[config.mk]
export PLATFORM = ihp-sg13g2
export DESIGN_NAME = tcpc_tx_protocol
export DESIGN_NICKNAME = d
export VERILOG_FILES = /design/src/rtl/tcpc_tx_protocol.sv
export SDC_FILE = /design/constraint.sdc
export NUM_CORES = 1
export LEC_CHECK = 0
export ABC_CLOCK_PERIOD_IN_PS = 1200
export BUFFER_PORTS_ARGS = -buffer_cell sg13g2_buf_2
export CORE_MARGIN = 18
export CORE_UTILIZATION = 40
export DETAILED_ROUTE_END_ITERATION = 10
export RECOVER_POWER = 100
export SETUP_SLACK_MARGIN = 0.02
export SLEW_MARGIN = 30
export SYNTH_ARGS = -nofsm -noshare
export SYNTH_HDL_FRONTEND = slang
export SYNTH_SLANG_ARGS = --single-unit
[constraint.sdc]
create_clock -name clk -period 1.2 [get_ports clk]
set_input_delay 0 -clock clk [delete_from_list [all_inputs] [get_ports clk]]
set_output_delay 0 -clock clk [all_outputs]
set_load 0.1 [all_outputs]
[src/rtl/tcpc_tx_protocol.sv]
// TCPC transmit protocol layer: builds the PD message header on a TRANSMIT
// write, drives the PHY transmitter, waits for a matching GoodCRC with
// CRCReceiveTimer-based retries, and raises sticky success/fail/discard alerts.
`timescale 1ns / 1ps

module tcpc_tx_protocol #(
  parameter int unsigned CRC_TIMER_CYCLES = 900,
  parameter int unsigned TIMER_W          = 10
) (
  input  logic        clk,
  input  logic        reset,
  input  logic        transmit_write,
  input  logic [7:0]  TRANSMIT,
  input  logic [7:0]  TX_BUF_HEADER_BYTE_0,
  input  logic [7:0]  TX_BUF_HEADER_BYTE_1,
  input  logic [7:0]  MESSAGE_HEADER_INFO,
  input  logic        rx_sop_detect,
  input  logic        phy_tx_done,
  input  logic        phy_rx_goodcrc,
  input  logic [2:0]  goodcrc_msg_id,
  input  logic [2:0]  alert_clear,
  output logic        phy_tx_start,
  output logic [2:0]  phy_tx_sop,
  output logic [15:0] tx_header,
  output logic        tx_busy,
  output logic        TRANSMIT_SUCCESSFUL,
  output logic        TRANSMIT_FAILED,
  output logic        TRANSMIT_DISCARDED
);

  typedef enum logic [2:0] {
    StIdle,
    StConstruct,
    StSend,
    StWaitDone,
    StWaitGoodcrc,
    StReport
  } state_e;

  // Report codes share the bit order of alert_clear: {discarded, failed, successful}.
  localparam logic [2:0] RptSuccess = 3'b001;
  localparam logic [2:0] RptFailed  = 3'b010;
  localparam logic [2:0] RptDiscard = 3'b100;

  localparam logic [TIMER_W-1:0] TimerLast = TIMER_W'(CRC_TIMER_CYCLES - 1);

  state_e              state_q, state_d;
  logic [2:0]          sop_q;
  logic [1:0]          nretry_q;
  logic [1:0]          retry_q;
  logic [TIMER_W-1:0]  timer_q;
  logic [15:0]         header_q;
  logic [2:0]          rpt_q;
  logic [2:0]          alert_q;
  logic [2:0]          msg_id_q [3];

  logic [2:0]          cur_id;
  logic [15:0]         header_d;
  logic                is_reset_sop;
  logic                is_sop;
  logic                is_sop_prime;
  logic                discard;
  logic                goodcrc_match;
  logic                timeout;
  logic                retry_ok;
  logic [2:0]          alert_set;

  // Reserved register bits that this layer does not interpret.
  logic unused_bits;
  assign unused_bits = ^{TRANSMIT[7:6], TRANSMIT[3], TX_BUF_HEADER_BYTE_0[7:5],
                         TX_BUF_HEADER_BYTE_1[3:0], MESSAGE_HEADER_INFO[7:5]};

  // Decode of the latched request and of the GoodCRC/timer events.
  always_comb begin
    cur_id = 3'd0;
    case (sop_q)
      3'd0:    cur_id = msg_id_q[0];
      3'd1:    cur_id = msg_id_q[1];
      3'd2:    cur_id = msg_id_q[2];
      default: cur_id = 3'd0;  // debug/reset SOPs carry no MessageID counter
    endcase
    is_sop        = (sop_q == 3'd0);
    is_sop_prime  = (sop_q == 3'd1) || (sop_q == 3'd2);
    is_reset_sop  = (sop_q == 3'd5) || (sop_q == 3'd6);
    // Hard/cable reset is sent even if the line is busy with an incoming message.
    discard       = (sop_q == 3'd7) || (rx_sop_detect && !is_reset_sop);
    goodcrc_match = phy_rx_goodcrc && (goodcrc_msg_id == cur_id);
    timeout       = (timer_q == TimerLast);
    retry_ok      = (retry_q < nretry_q);
  end

  // Header assembly from the TX buffer bytes and MESSAGE_HEADER_INFO.
  always_comb begin
    header_d        = 16'h0000;
    header_d[4:0]   = TX_BUF_HEADER_BYTE_0[4:0];
    header_d[5]     = is_sop ? MESSAGE_HEADER_INFO[3] : 1'b0;
    header_d[7:6]   = MESSAGE_HEADER_INFO[2:1];
    header_d[8]     = is_sop       ? MESSAGE_HEADER_INFO[0] :
                      is_sop_prime ? MESSAGE_HEADER_INFO[4] : 1'b0;
    header_d[11:9]  = cur_id;
    header_d[15:12] = TX_BUF_HEADER_BYTE_1[7:4];
  end

  // FSM state register.
  always_ff @(posedge clk or negedge reset) begin
    if (!reset) begin
      state_q <= StIdle;
    end else begin
      state_q <= state_d;
    end
  end

  // FSM next-state logic.
  always_comb begin
    state_d = state_q;
    unique case (state_q)
      StIdle:        if (transmit_write) state_d = StConstruct;
      StConstruct:   state_d = discard ? StReport : StSend;
      StSend:        state_d = StWaitDone;
      StWaitDone: begin
        if (phy_tx_done) state_d = is_reset_sop ? StReport : StWaitGoodcrc;
      end
      StWaitGoodcrc: begin
        // A matching GoodCRC beats a simultaneous timer expiry.
        if (goodcrc_match) begin
          state_d = StReport;
        end else if (timeout) begin
          state_d = retry_ok ? StSend : StReport;
        end
      end
      StReport:      state_d = StIdle;
      default:       state_d = StIdle;
    endcase
  end

  // Request latch, header, timer, retry counter, MessageIDs and report code.
  always_ff @(posedge clk or negedge reset) begin
    if (!reset) begin
      sop_q       <= 3'd0;
      nretry_q    <= 2'd0;
      retry_q     <= 2'd0;
      timer_q     <= '0;
      header_q    <= 16'h0000;
      rpt_q       <= 3'd0;
      msg_id_q[0] <= 3'd0;
      msg_id_q[1] <= 3'd0;
      msg_id_q[2] <= 3'd0;
    end else begin
      case (state_q)
        StIdle: begin
          if (transmit_write) begin
            sop_q    <= TRANSMIT[2:0];
            nretry_q <= TRANSMIT[5:4];
          end
        end
        StConstruct: begin
          header_q <= header_d;
          if (discard) rpt_q <= RptDiscard;
        end
        StWaitDone: begin
          if (phy_tx_done) begin
            timer_q <= '0;
            if (is_reset_sop) begin
              rpt_q       <= RptSuccess;
              msg_id_q[0] <= 3'd0;
              msg_id_q[1] <= 3'd0;
              msg_id_q[2] <= 3'd0;
            end
          end
        end
        StWaitGoodcrc: begin
          timer_q <= timer_q + 1'b1;
          if (goodcrc_match) begin
            rpt_q <= RptSuccess;
            case (sop_q)
              3'd0:    msg_id_q[0] <= msg_id_q[0] + 3'd1;
              3'd1:    msg_id_q[1] <= msg_id_q[1] + 3'd1;
              3'd2:    msg_id_q[2] <= msg_id_q[2] + 3'd1;
              default: ;
            endcase
          end else if (timeout) begin
            if (retry_ok) begin
              retry_q <= retry_q + 2'd1;
            end else begin
              rpt_q <= RptFailed;
            end
          end
        end
        StReport: retry_q <= 2'd0;
        default: ;
      endcase
    end
  end

  // Sticky alerts; a set wins over a clear in the same cycle.
  always_comb begin
    alert_set = (state_q == StReport) ? rpt_q : 3'd0;
  end

  // Alert register.
  always_ff @(posedge clk or negedge reset) begin
    if (!reset) begin
      alert_q <= 3'd0;
    end else begin
      alert_q <= alert_set | (alert_q & ~alert_clear);
    end
  end

  // FSM and datapath outputs.
  always_comb begin
    phy_tx_start        = (state_q == StSend);
    phy_tx_sop          = sop_q;
    tx_header           = header_q;
    tx_busy             = (state_q != StIdle);
    TRANSMIT_SUCCESSFUL = alert_q[0];
    TRANSMIT_FAILED     = alert_q[1];
    TRANSMIT_DISCARDED  = alert_q[2];
  end

endmodule

## Word-level counts from Yosys, hierarchy flattened

Index checks and enable logic that the tools add are counted.

| storage, ports and cells | value |
|---|---|
| register bits | 51 |
| input port bits | 44 |
| word-level logic and storage cells | 98 |

| operators by class | value |
|---|---|
| add/sub/neg operators | 5 |
| magnitude comparators | 1 |
| equality and inequality tests | 25 |
| multiplexer cells | 33 |
| bitwise gates (word level) | 3 |
| reductions and logical operators | 20 |

Operator list:

| operator | number |
|---|---|
| $mux 3 | 16 |
| $mux 9 | 3 |
| $ne 2x2->1 const B | 11 |
| $pmux 10 s2 | 1 |
| $pmux 3 s3 | 2 |
| $pmux 9 s2 | 1 |
| $eq 3x3->1 const B | 5 |
| $pmux 3 s5 | 1 |
| $reduce_and 5->1 | 3 |
| $add 10x1->10 const B | 1 |
| $eq 10x10->1 const B | 1 |
| $mux 10 | 1 |
| $add 3x1->3 const B | 3 |
| $eq 3x2->1 const B | 3 |
| $eq 3x1->1 const B | 2 |
| $logic_not 3->1 | 2 |
| $mux 2 | 3 |
| $ne 3x3->1 const B | 2 |
| $reduce_and 6->1 | 1 |
| $reduce_bool 3->1 | 2 |
| $mux 1 | 4 |
| $pmux 2 s2 | 1 |
| $reduce_and 2->1 | 2 |
| $reduce_and 4->1 | 1 |
| 11 further kinds | 15 |

## Depth between registers and ports, before layout

Gate-level depths: netlist (run 1).

| depth | value |
|---|---|
| word-level depth | 7 |
| depth in mapped cells | 8 |
| mapped depth without buffers | 6 |

## Worst setup path after synthesis (run 1)

Ideal clock, no wire load.

| timing path | value |
|---|---|
| path type | reg-to-reg |
| start point | register sop_q[1] (netlist: phy_tx_sop[1]) |
| end point | register msg_id_q[2] (netlist bit) |
| setup time | 0.119 ns |
| data arrival time | 1.436 ns |
| path slack | -0.355 ns |
| stages on the path, launching flop included | 9 |
| cells stage by stage | dfrbpq_1 > buf_16 > mux2_1 > nand3b_1 > nand4_1 > nand4_1 > buf_4 > and2_2 > a21o_1 |

| on the way | value |
|---|---|
| cells in the longest elaborated chain, start to end | 6 |

RTL lines:

| what | RTL line | source |
|---|---|---|
| start: declaration | 48 | `logic [2:0] sop_q;` |
| start signal: assignment | 152 | `sop_q <= TRANSMIT[2:0];` |
| $eq 3x2->1 (tied with other cells) | 76, 175 |  |
| $pmux 3 s3 | 76 | `case (sop_q)` |
| $eq 3x3->1 | 87 | `goodcrc_match = phy_rx_goodcrc && (goodcrc_msg_id == cur_id);` |
| $logic_and 1x1->1 | 87 |  |
| $ne 2x2->1 (no line) | - |  |
| $reduce_and 5->1 (no line) * | - |  |
| end: declaration | 55 | `logic [2:0] msg_id_q [3];` |

Mark *: on every way between the ends. The rest lies on a longest branch, timed or not.
A chain may end at the register's enable or synchronous reset.

## Worst setup path after layout (run 1)

| timing path | value |
|---|---|
| start point | register sop_q[1] (netlist: phy_tx_sop[1]) |
| end point | register state_q[1] |

| on the way | value |
|---|---|
| cells in the longest elaborated chain, start to end | 7 |

RTL lines:

| what | RTL line | source |
|---|---|---|
| parallel branches: the longest is 7 deep, another holds $pmux 3 s5 | - |  |
| end signal: assignment | 107 | `state_q <= StIdle;` |
| end signal: assignment | 109 | `state_q <= state_d;` |
| end: declaration | 47 | `state_e state_q, state_d;` |

Several ways; the timed one is not identified.

==> impl_metrics.yaml, run 1 <==
critical_path:
  cpLargestDelayFamily: "simple AND/OR/NAND/NOR gates"
  critPathBufInv: 2
  crit_path_max_fanout: 6
  crit_path_frequent_cell: "nand4_1"
  critical_path_class: "reg2reg"
  cpMaxStageDelayCell: "dfrbpq_2"
  critPathRequiredTime_ns: 1.32
  r2r_setup_slack_ns: -0.10
  worstPathCellList: "mux2_1 > nand3b_1 > nand4_1 > nand4_1 > buf_4 > buf_1 > a221oi_1 > nor3_2"
  end_kind: "flop"
  r2r_end: "state_q[1]"
  ff2ff_path_depth: 8
  critPathLaunchType: "flop"
  slowest_delay_ns: 0.23
  crit_arrival_ns: 1.42
  rr_startpoint: "phy_tx_sop[1]"
pwr:
  power_frac_seq_pct: 42.8
  pwr-share-clk_pct: 8.4
  pwr-share-comb_pct: 48.8
  irDropWorstVdd_mv: 20.8
  p_leak_nw: 388
  cellInternalPower_mw: 4.95
  power.switching_mw: 3.17
  p_total_mw: 8.12
  power_density_mw_per_mm2: 1200
  switching_share_pct: 39.1
layout:
  area_delta_synth_final_pct: 31.5
  fill_cells: 714
  fin_util_pct: 54.6
  antenna_cells: 0
  drive_gt1_share_pct: 16.2
  finalInstanceArea_mm2: 0.00676
  nets: 514
routing:
  wl_metal3_um: 4660
  dr.pass1.iters: 4
  drt-total-wl_um: 10800
  wire_per_inst_um: 22.7
  antenna_left: 0
  drc: 0
  viasPerCell: 5.74
  wl_metal4_um: 338
  num_vias: 2728
  wl_metal2_um: 5800
  first_iter_violations: 168
synth:
  synth_comb_area_leader: "simple AND/OR/NAND/NOR gates"
  netlist_top_cells_area: "dfrbpq_1 49%, mux2_1 7.1%, o21ai_1 4.4%"
  syn_area_mm2: 0.00514
  synth_top_flop_cell: "dfrbpq_1"
  syn_nets: 355
  synthTopCellsByCount: "51 x dfrbpq_1, 25 x o21ai_1, 22 x inv_1"
  synth.avg_cell_area_um2: 16.5
  ys_types: 33
  synth_seq_cells: 51
  synthMuxAreaShare_pct: 7.06
  synth.most_common_cell: "dfrbpq_1"
  yosysWarnings: 1
  seq_area_frac_synth_pct: 48.6
  synth_compound_area_share_pct: 13.9
  synth_xor_xnor_area_share_pct: 0.565
  yosys.area.top_type_share_pct: 48.6
  synth_top_area_cell: "dfrbpq_1"
  synth-simple-area-share_pct: 23.7
  synth_cells: 311
floorplan:
  die_width_um: 149
  die_height_um: 149
  rows: 29
  io_pins: 68
  start_util_pct: 41.6
  die_area_mm2: 0.0223
  core_mm2: 0.0124
  taps: 0
cts:
  clk_pin_slew_worst_paths_ns: 0.05
  root_buffer: "buf_4"
  cts_tree: "done"
  cts_buffers: 9
  clk_latency_ns: 0.23
  cts.path.max_buffers: 2
  cts.sinks: 51
  htreeDepth: 3
timing:
  worst_slew_pin_slew_ns: 0.441
  setup_viol: 16
  slew_headroom_pct: 82.4
  fmax_ghz: 0.769
  setup_tns_ns: -0.738
  hold_viol_final: 0
  fin_crit_sh_pct: 108
  rsz0062_at_grt: "yes"
  period_needed_ns: 1.30
  drv_fanout: 0
  fin_skew_ns: 0.00675
  timing.final.max_slew_violations: 0
  setup_ws_ns: -0.101
global_route:
  grt_pass1_vias: 2757
  grt-ovfl-total: 0
  grt_usage_pct: 6.73
  grt_first_pass_wirelength_um: 17300
  grt_max_degree: 9
  antenna_found_initial: 0
placement:
  dp_hpwl_um: 8060
  gp_congestion: 0.446
  numPortBuffers: 54
  placed_cell_area_mm2: 0.00602
hold_path:
  hold_depth: 4
  hp-start: "MESSAGE_HEADER_INFO[4]"
  worst_hold_path_type: "in2reg"
  whs_endpoint: "tx_header[8]"
status:
  violations: "negative setup slack"
  status: "finished with violations"
flow_run:
  max_cap_viol_count: 0
==> sequential cells by signal, summed over array words and instances (netlist names) <==
signal	count
phy_tx_sop	3
timer_q	10
state_q	3
tx_header	16
msg_id_q	9
retry_q	2
rpt_q	3
alert_q	3
nretry_q	2
==> worst reg2reg max path, stage delays in order, from the launching register on <==
cell      delay, ns
dfrbpq_2       0.23
mux2_1         0.20
nand3b_1       0.13
nand4_1        0.08
nand4_1        0.13
buf_4          0.13
buf_1          0.07
a221oi_1       0.16
nor3_2         0.06
==> per-layer routing <==
metal / share of wire, % / global-route usage (%)
Metal5: 0 / 0
Metal4: 3.1 / 0
Metal3: 43 / 10.3
Metal2: 54 / 17.4
==> power by group through the flow <==
stage	logic, mW	registers [mW]	clock network (mW)
5_1_grt	4.29	3.54	0.763
3_5_place_dp	3.78	3.50	0
4_1_cts	3.93	3.47	0.705
2_1_floorplan	1.83	4.53	0
3_3_place_gp	3.75	3.49	0
6_report	3.96	3.48	0.682
==> worst max-delay path by stage <==
stage,startpoint,end,cells after the start
6_report,phy_tx_sop[1],state_q[1],8
3_3_place_gp,phy_tx_sop[1],rpt_q[2],8
5_1_grt,phy_tx_sop[1],retry_q[1],9
2_1_floorplan,phy_tx_sop[1],msg_id_q[2],8
3_5_place_dp,phy_tx_sop[1],rpt_q[2],8
4_1_cts,phy_tx_sop[1],msg_id_q[3],9
==> cells by family (layout without fill, tap and decap cells) <==
logic type | after synthesis | count (layout)
simple gates | 128 | 128
compound gates | 71 | 71
flops | 51 | 51
buf+inv | 39 | 203
mux | 20 | 20
xor+xnor | 2 | 2
==> area by class of cell <==
cell class / count / area, um^2 / share of cell area (%)
Timing Repair Buffer: 165 / 1590 / 23.5
Multi-Input combinational cell: 221 / 2370 / 35.0
Sequential cell: 51 / 2510 / 37.1
Clock buffer: 11 / 145 / 2.15
Clock inverter: 5 / 27.2 / 0.403
Inverter: 22 / 120 / 1.77
==> cell usage in the layout, fill, tap and decap left out, drive strengths merged, types with 17 or more instances in the layout <==
cell type,instances
nand2b,17
mux2,20
inv,27
buf,154
dfrbpq,51
dlygate4sd3,22
o21ai,25
nor2,22
a21oi,20
nand3,19
==> what timing repair did <==
action                                  4_1_cts  5_1_grt
pin swaps                                     6       12
hold endpoints to repair                     21        1
hold buffers                                 21        1
setup buffers                                 7        9
endpoints found under the setup margin       17       34
resized for setup                            12       15
==> metrics by stage <==
step | std cells | setup WS (ns) | hold slack (ns)
6_report | 475 | -0.101 | 0.0595
5_1_grt | 475 | -0.206 | 0.0557
4_1_cts | 465 | -0.0462 | 0.00608
3_5_place_dp | 421 | -0.107 | 0.172
3_3_place_gp | 421 | -0.114 | 0.171
2_1_floorplan | 311 | -0.153 | 0.0970
No activity file was read; power rests on OpenSTA's default activity.
==> inputs of run 2 (changes only) <==
PLACE_DENSITY = 0.73   (was unset)
==> run 2 against run 1 <==
Effect of this change:
- the run still ends with negative setup slack unresolved
- flip-flop and latch count unchanged
- first-iteration DRC count up 34%
- combinational power up 2%
- register-to-register slack worse by 0.02 ns
- non-clock buffer count down 1
- power up 1.0%
- die area unchanged
- worst setup slack worse by 0.018 ns
- core utilization up 0.088 points
- design area up 0.16%
- via count up 2.9%
- clock skew up 0.0019 ns
- critical endpoint unchanged
- largest power group unchanged
==> impl_metrics.yaml, run 2 (synthesis gave the netlist of run 1 again) <==
pwr:
  irDropWorstVdd_mv: 21.7
  power_density_mw_per_mm2: 1210
  p_leak_nw: 390
routing:
  wl_metal3_um: 4580
  drt-total-wl_um: 11100
  first_iter_violations: 225
  wl_metal2_um: 5900
  drc: 0
  wl_metal4_um: 590
  wire_per_inst_um: 23.4
  num_vias: 2808
  antenna_left: 0
  highest_layer: "Metal4"
  viasPerCell: 5.92
  dr.pass1.iters: 4
critical_path:
  end_kind: "flop"
  slowest_delay_ns: 0.24
  critPathLaunchType: "flop"
  crit_path_frequent_cell: "nand4_1"
  worst-path-stages: 7
  critPathRequiredTime_ns: 1.31
  worstPathCellList: "mux2_1 > nand3b_1 > nand4_1 > nand4_1 > buf_8 > a221oi_1 > nor3_2"
  crit_arrival_ns: 1.43
  crit_path_max_fanout: 8
  ff2ff_path_depth: 7
  critical_path_class: "reg2reg"
  cpLargestDelayFamily: "simple AND/OR/NAND/NOR gates"
  cpMaxStageDelayCell: "dfrbpq_2"
  critPathBufInv: 1
timing:
  setup_viol: 18
  fin_crit_sh_pct: 110
  worst_slew_pin_slew_ns: 0.429
  hold_viol_final: 0
  slew_headroom_pct: 82.9
  drv_fanout: 0
  period_needed_ns: 1.32
  rsz0062_at_grt: "yes"
  timing.final.max_slew_violations: 0
  fin_skew_ns: 0.00866
  fmax_ghz: 0.758
  setup_ws_ns: -0.119
cts:
  root_buffer: "buf_4"
  htreeDepth: 3
  cts_tree: "done"
  clk_latency_ns: 0.23
  cts.path.max_buffers: 2
  cts.sinks: 51
  clk_pin_slew_worst_paths_ns: 0.05
  cts_buffers: 9
global_route:
  antenna_found_initial: 0
  grt_max_degree: 9
  grt_pass1_vias: 2789
  grt_usage_pct: 6.74
  grt-ovfl-total: 0
  grt_first_pass_wirelength_um: 17300
layout:
  area_delta_synth_final_pct: 31.7
  fin_util_pct: 54.7
  layout_commonest_cell: "buf_1"
  largest_reg_flops: 16
  drive_gt1_share_pct: 17.3
  final_cells: 474
  nets: 513
  mostFrequentLayoutCells: "93 x buf_1, 46 x dfrbpq_1, 44 x buf_2"
  fill_cells: 701
  antenna_cells: 0
floorplan:
  start_util_pct: 41.6
  die_height_um: 149
  taps: 0
  io_pins: 68
  die_width_um: 149
  core_mm2: 0.0124
  die_area_mm2: 0.0223
  rows: 29
placement:
  numPortBuffers: 54
  gp_congestion: 0.449
  dp.cells: 423
  dp_hpwl_um: 8330
hold_path:
  worst_hold_path_type: "in2reg"
  hold_depth: 4
flow_run:
  max_cap_viol_count: 0
status:
  violations: "negative setup slack"
  status: "finished with violations"
## run 2: cell count changes in the layout (fill, tap and decap cells not counted), moves of 2 or more
cell     previous run  this run
buf_2              40        44
buf_4              14        10
a21oi_1            19        17
a21oi_2             1         3
buf_1              95        93
## run 2: cell type report
class                      instances  area [um^2]  share of cell area, %
clock buffer                      11          145                   2.15
clock inverter                     5         27.2                  0.402
inverter                          22          120                   1.77
multi-input combinational        221         2390                   35.3
sequential                        51         2510                   37.1
timing repair buffer             164         1570                   23.3
## run 2: layer usage
layer / vias to the layer above / global-route usage, %
Metal1: 1458 / -
Metal3: 91 / 9.85
Metal2: 1259 / 18.0
Metal4: 0 / 0.104
Metal5: - / 0
## run 2: report_power, final
part | switching (mW) | internal [mW]
clock network | 0.374 | 0.308
registers | 0.291 | 3.20
logic | 2.56 | 1.48
## run 2: what timing repair did
action / CTS / global route
resized for setup: 9 / 17
pin swaps: 13 / 10
endpoints found under the hold margin: 26 / 0
endpoints found under the setup margin: 17 / 21
setup buffers: 3 / 24
hold buffers: 22 / 0
## run 2: tightest hold or removal path, stage by stage
cell and delay (ns):
buf_2 0.06, a22oi_1 0.07, nor3_1 0.04, a21o_1 0.07
## run 2: worst paths after layout
path / startpoint / endpoint / slack [ns]
setup / recovery: phy_tx_sop[1] / state_q[1] / -0.12
hold / removal: MESSAGE_HEADER_INFO[4] / tx_header[8] / 0.05
setup reg to reg: phy_tx_sop[1] / state_q[1] / -0.12
hold reg to reg: retry_q[1] / retry_q[1] / 0.31
max in group asynchronous: reset / tx_header[8] / 0.26
min in group asynchronous: reset / timer_q[6] / 0.43
## run 2: per-stage QoR
step / power, mW / TNS [ns] / area [um^2] / worst slack [ns] / hold WS (ns)
after floorplan: 6.36 / -1.76 / 5160 / -0.153 / 0.0970
after global placement: 7.23 / -0.149 / 6050 / -0.0429 / 0.168
after detailed placement: 7.32 / -0.472 / 6050 / -0.0628 / 0.183
after CTS: 8.14 / -0.584 / 6660 / -0.0794 / 0.0375
after global routing: 8.67 / -3.38 / 6770 / -0.241 / 0.0283
final: 8.21 / -1.32 / 6770 / -0.119 / 0.0505
==> inputs of run 3 (changes only) <==
PLACE_DENSITY = 0.69   (was 0.73)
==> run 3 against run 2 <==
Effect of this change:
- worst hold slack better by 0.0022 ns
- critical path type unchanged
- clock-buffer cell count is the same
- largest power group unchanged
- worst setup slack lost 0.0073 ns
- global-route usage increased by 0.28 points
- highest routed layer unchanged
- die area stayed put
- combinational power increased by 3%
- clock skew is essentially flat
- fmax is 0.55% lower
- the run still ends with negative setup slack unresolved
- core utilization up 0.97 points
==> impl_metrics.yaml, run 3 (synthesis gave the netlist of run 1 again) <==
status:
  status: "finished with violations"
  violations: "negative setup slack"
critical_path:
  critPathRequiredTime_ns: 1.32
  critPathBufInv: 2
  crit_arrival_ns: 1.44
  cpLargestDelayFamily: "simple AND/OR/NAND/NOR gates"
  slowest_delay_ns: 0.23
  critical_path_class: "reg2reg"
  crit_path_frequent_cell: "nand4_1"
  cpMaxStageDelayCell: "dfrbpq_2"
  worstPathCellList: "buf_8 > nand2b_1 > or4_1 > nand4_1 > nand4_1 > buf_4 > a221oi_1 > nor3_2"
  crit_path_max_fanout: 8
  end_kind: "flop"
  critPathLaunchType: "flop"
pwr:
  p_leak_nw: 381
  power_density_mw_per_mm2: 1210
  irDropWorstVdd_mv: 15.4
  p_total_mw: 8.36
routing:
  antenna_left: 0
  num_vias: 2788
  first_iter_violations: 188
  dr.pass1.iters: 4
  viasPerCell: 5.70
  drc: 0
  drt-total-wl_um: 11500
  wire_per_inst_um: 23.5
cts:
  cts.sinks: 51
  cts.path.max_buffers: 2
  cts_buffers: 9
  root_buffer: "buf_4"
  cts_tree: "done"
  clk_pin_slew_worst_paths_ns: 0.05
  htreeDepth: 3
  clk_latency_ns: 0.24
global_route:
  grt_pass1_vias: 2757
  grt_usage_pct: 7.03
  grt_first_pass_wirelength_um: 17700
  grt_max_degree: 9
  antenna_found_initial: 0
  grt-ovfl-total: 0
floorplan:
  io_pins: 68
  start_util_pct: 41.6
  rows: 29
  core_mm2: 0.0124
  die_area_mm2: 0.0223
  die_height_um: 149
  taps: 0
  die_width_um: 149
layout:
  fill_cells: 708
  register_area_mm2: 0.00251
  area_delta_synth_final_pct: 34.0
  nets: 528
  largest_reg_flops: 16
  drive_gt1_share_pct: 17.2
  multi_input_area_mm2: 0.00239
  mostFrequentLayoutCells: "106 x buf_1, 47 x dfrbpq_1, 44 x buf_2"
  antenna_cells: 0
  layout_commonest_cell: "buf_1"
timing:
  worst_slew_pin_slew_ns: 0.446
  fmax_ghz: 0.754
  fin_crit_sh_pct: 111
  timing.final.max_slew_violations: 0
  fin_skew_ns: 0.00818
  setup_ws_ns: -0.127
  hold_viol_final: 0
  drv_fanout: 0
  period_needed_ns: 1.33
  slew_headroom_pct: 82.2
  rsz0062_at_grt: "yes"
  setup_viol: 18
placement:
  numPortBuffers: 54
  dpl_worst_slack_ns: -0.109
  dp_hpwl_um: 8340
  gp_congestion: 0.446
flow_run:
  max_cap_viol_count: 0
hold_path:
  worst_hold_path_type: "in2reg"
[run 3: path summary, 6_finish.rpt]
check	cells after the start	slack [ns]	to	start
min in group asynchronous	2	0.42	timer_q[0]	reset
max reg2reg	8	-0.13	state_q[1]	phy_tx_sop[1]
min	4	0.05	tx_header[8]	MESSAGE_HEADER_INFO[4]
max	8	-0.13	state_q[1]	phy_tx_sop[1]
max in group asynchronous	4	0.26	tx_header[8]	reset
min reg2reg	2	0.31	retry_q[1]	retry_q[1]
[run 3: through the flow]
stage	setup TNS [ns]	hold slack, ns	instances	utilization (%)	cell area (um^2)
floorplan	-1.76	0.0970	311	-	5160
global placement	-0.611	0.167	434	49.5	6120
detailed placement	-1.33	0.184	434	49.5	6120
CTS	-0.955	0.0308	482	54.9	6790
global route	-3.63	0.0315	489	55.7	6890
finish	-1.30	0.0528	489	55.7	6890
[run 3: where the power goes]
group / internal (mW) / switching [mW]
Sequential: 3.19 / 0.290
Clock: 0.308 / 0.378
Combinational: 1.57 / 2.61
[run 3: metal layers]
layer   vias to the layer above  wire [um]  part of all wire, %  global-route usage (%)
Metal5                        -          0                    0                       0
Metal4                        0        364                  3.2                  0.0208
Metal3                       62       4880                   43                    10.4
Metal2                     1244       6240                   54                    18.6
Metal1                     1482          -                    -                       -
[run 3: repair_timing]
item / in CTS / in global routing
endpoints found under the hold margin: 24 / 0
setup buffers: 13 / 20
endpoints found under the setup margin: 21 / 27
pin swaps: 13 / 11
resized for setup: 13 / 23
hold buffers: 22 / 0
[run 3: layout make-up]
type | count | area share, %
inverter | 22 | 1.74
sequential | 51 | 36.4
clock buffer | 11 | 2.11
clock inverter | 5 | 0.395
multi-input combinational | 221 | 34.7
timing repair buffer | 179 | 24.7
[run 3: tightest hold or removal path, cell delays in order]
cell     delay (ns)
buf_2          0.06
a22oi_1        0.07
nor3_1         0.04
a21o_1         0.07
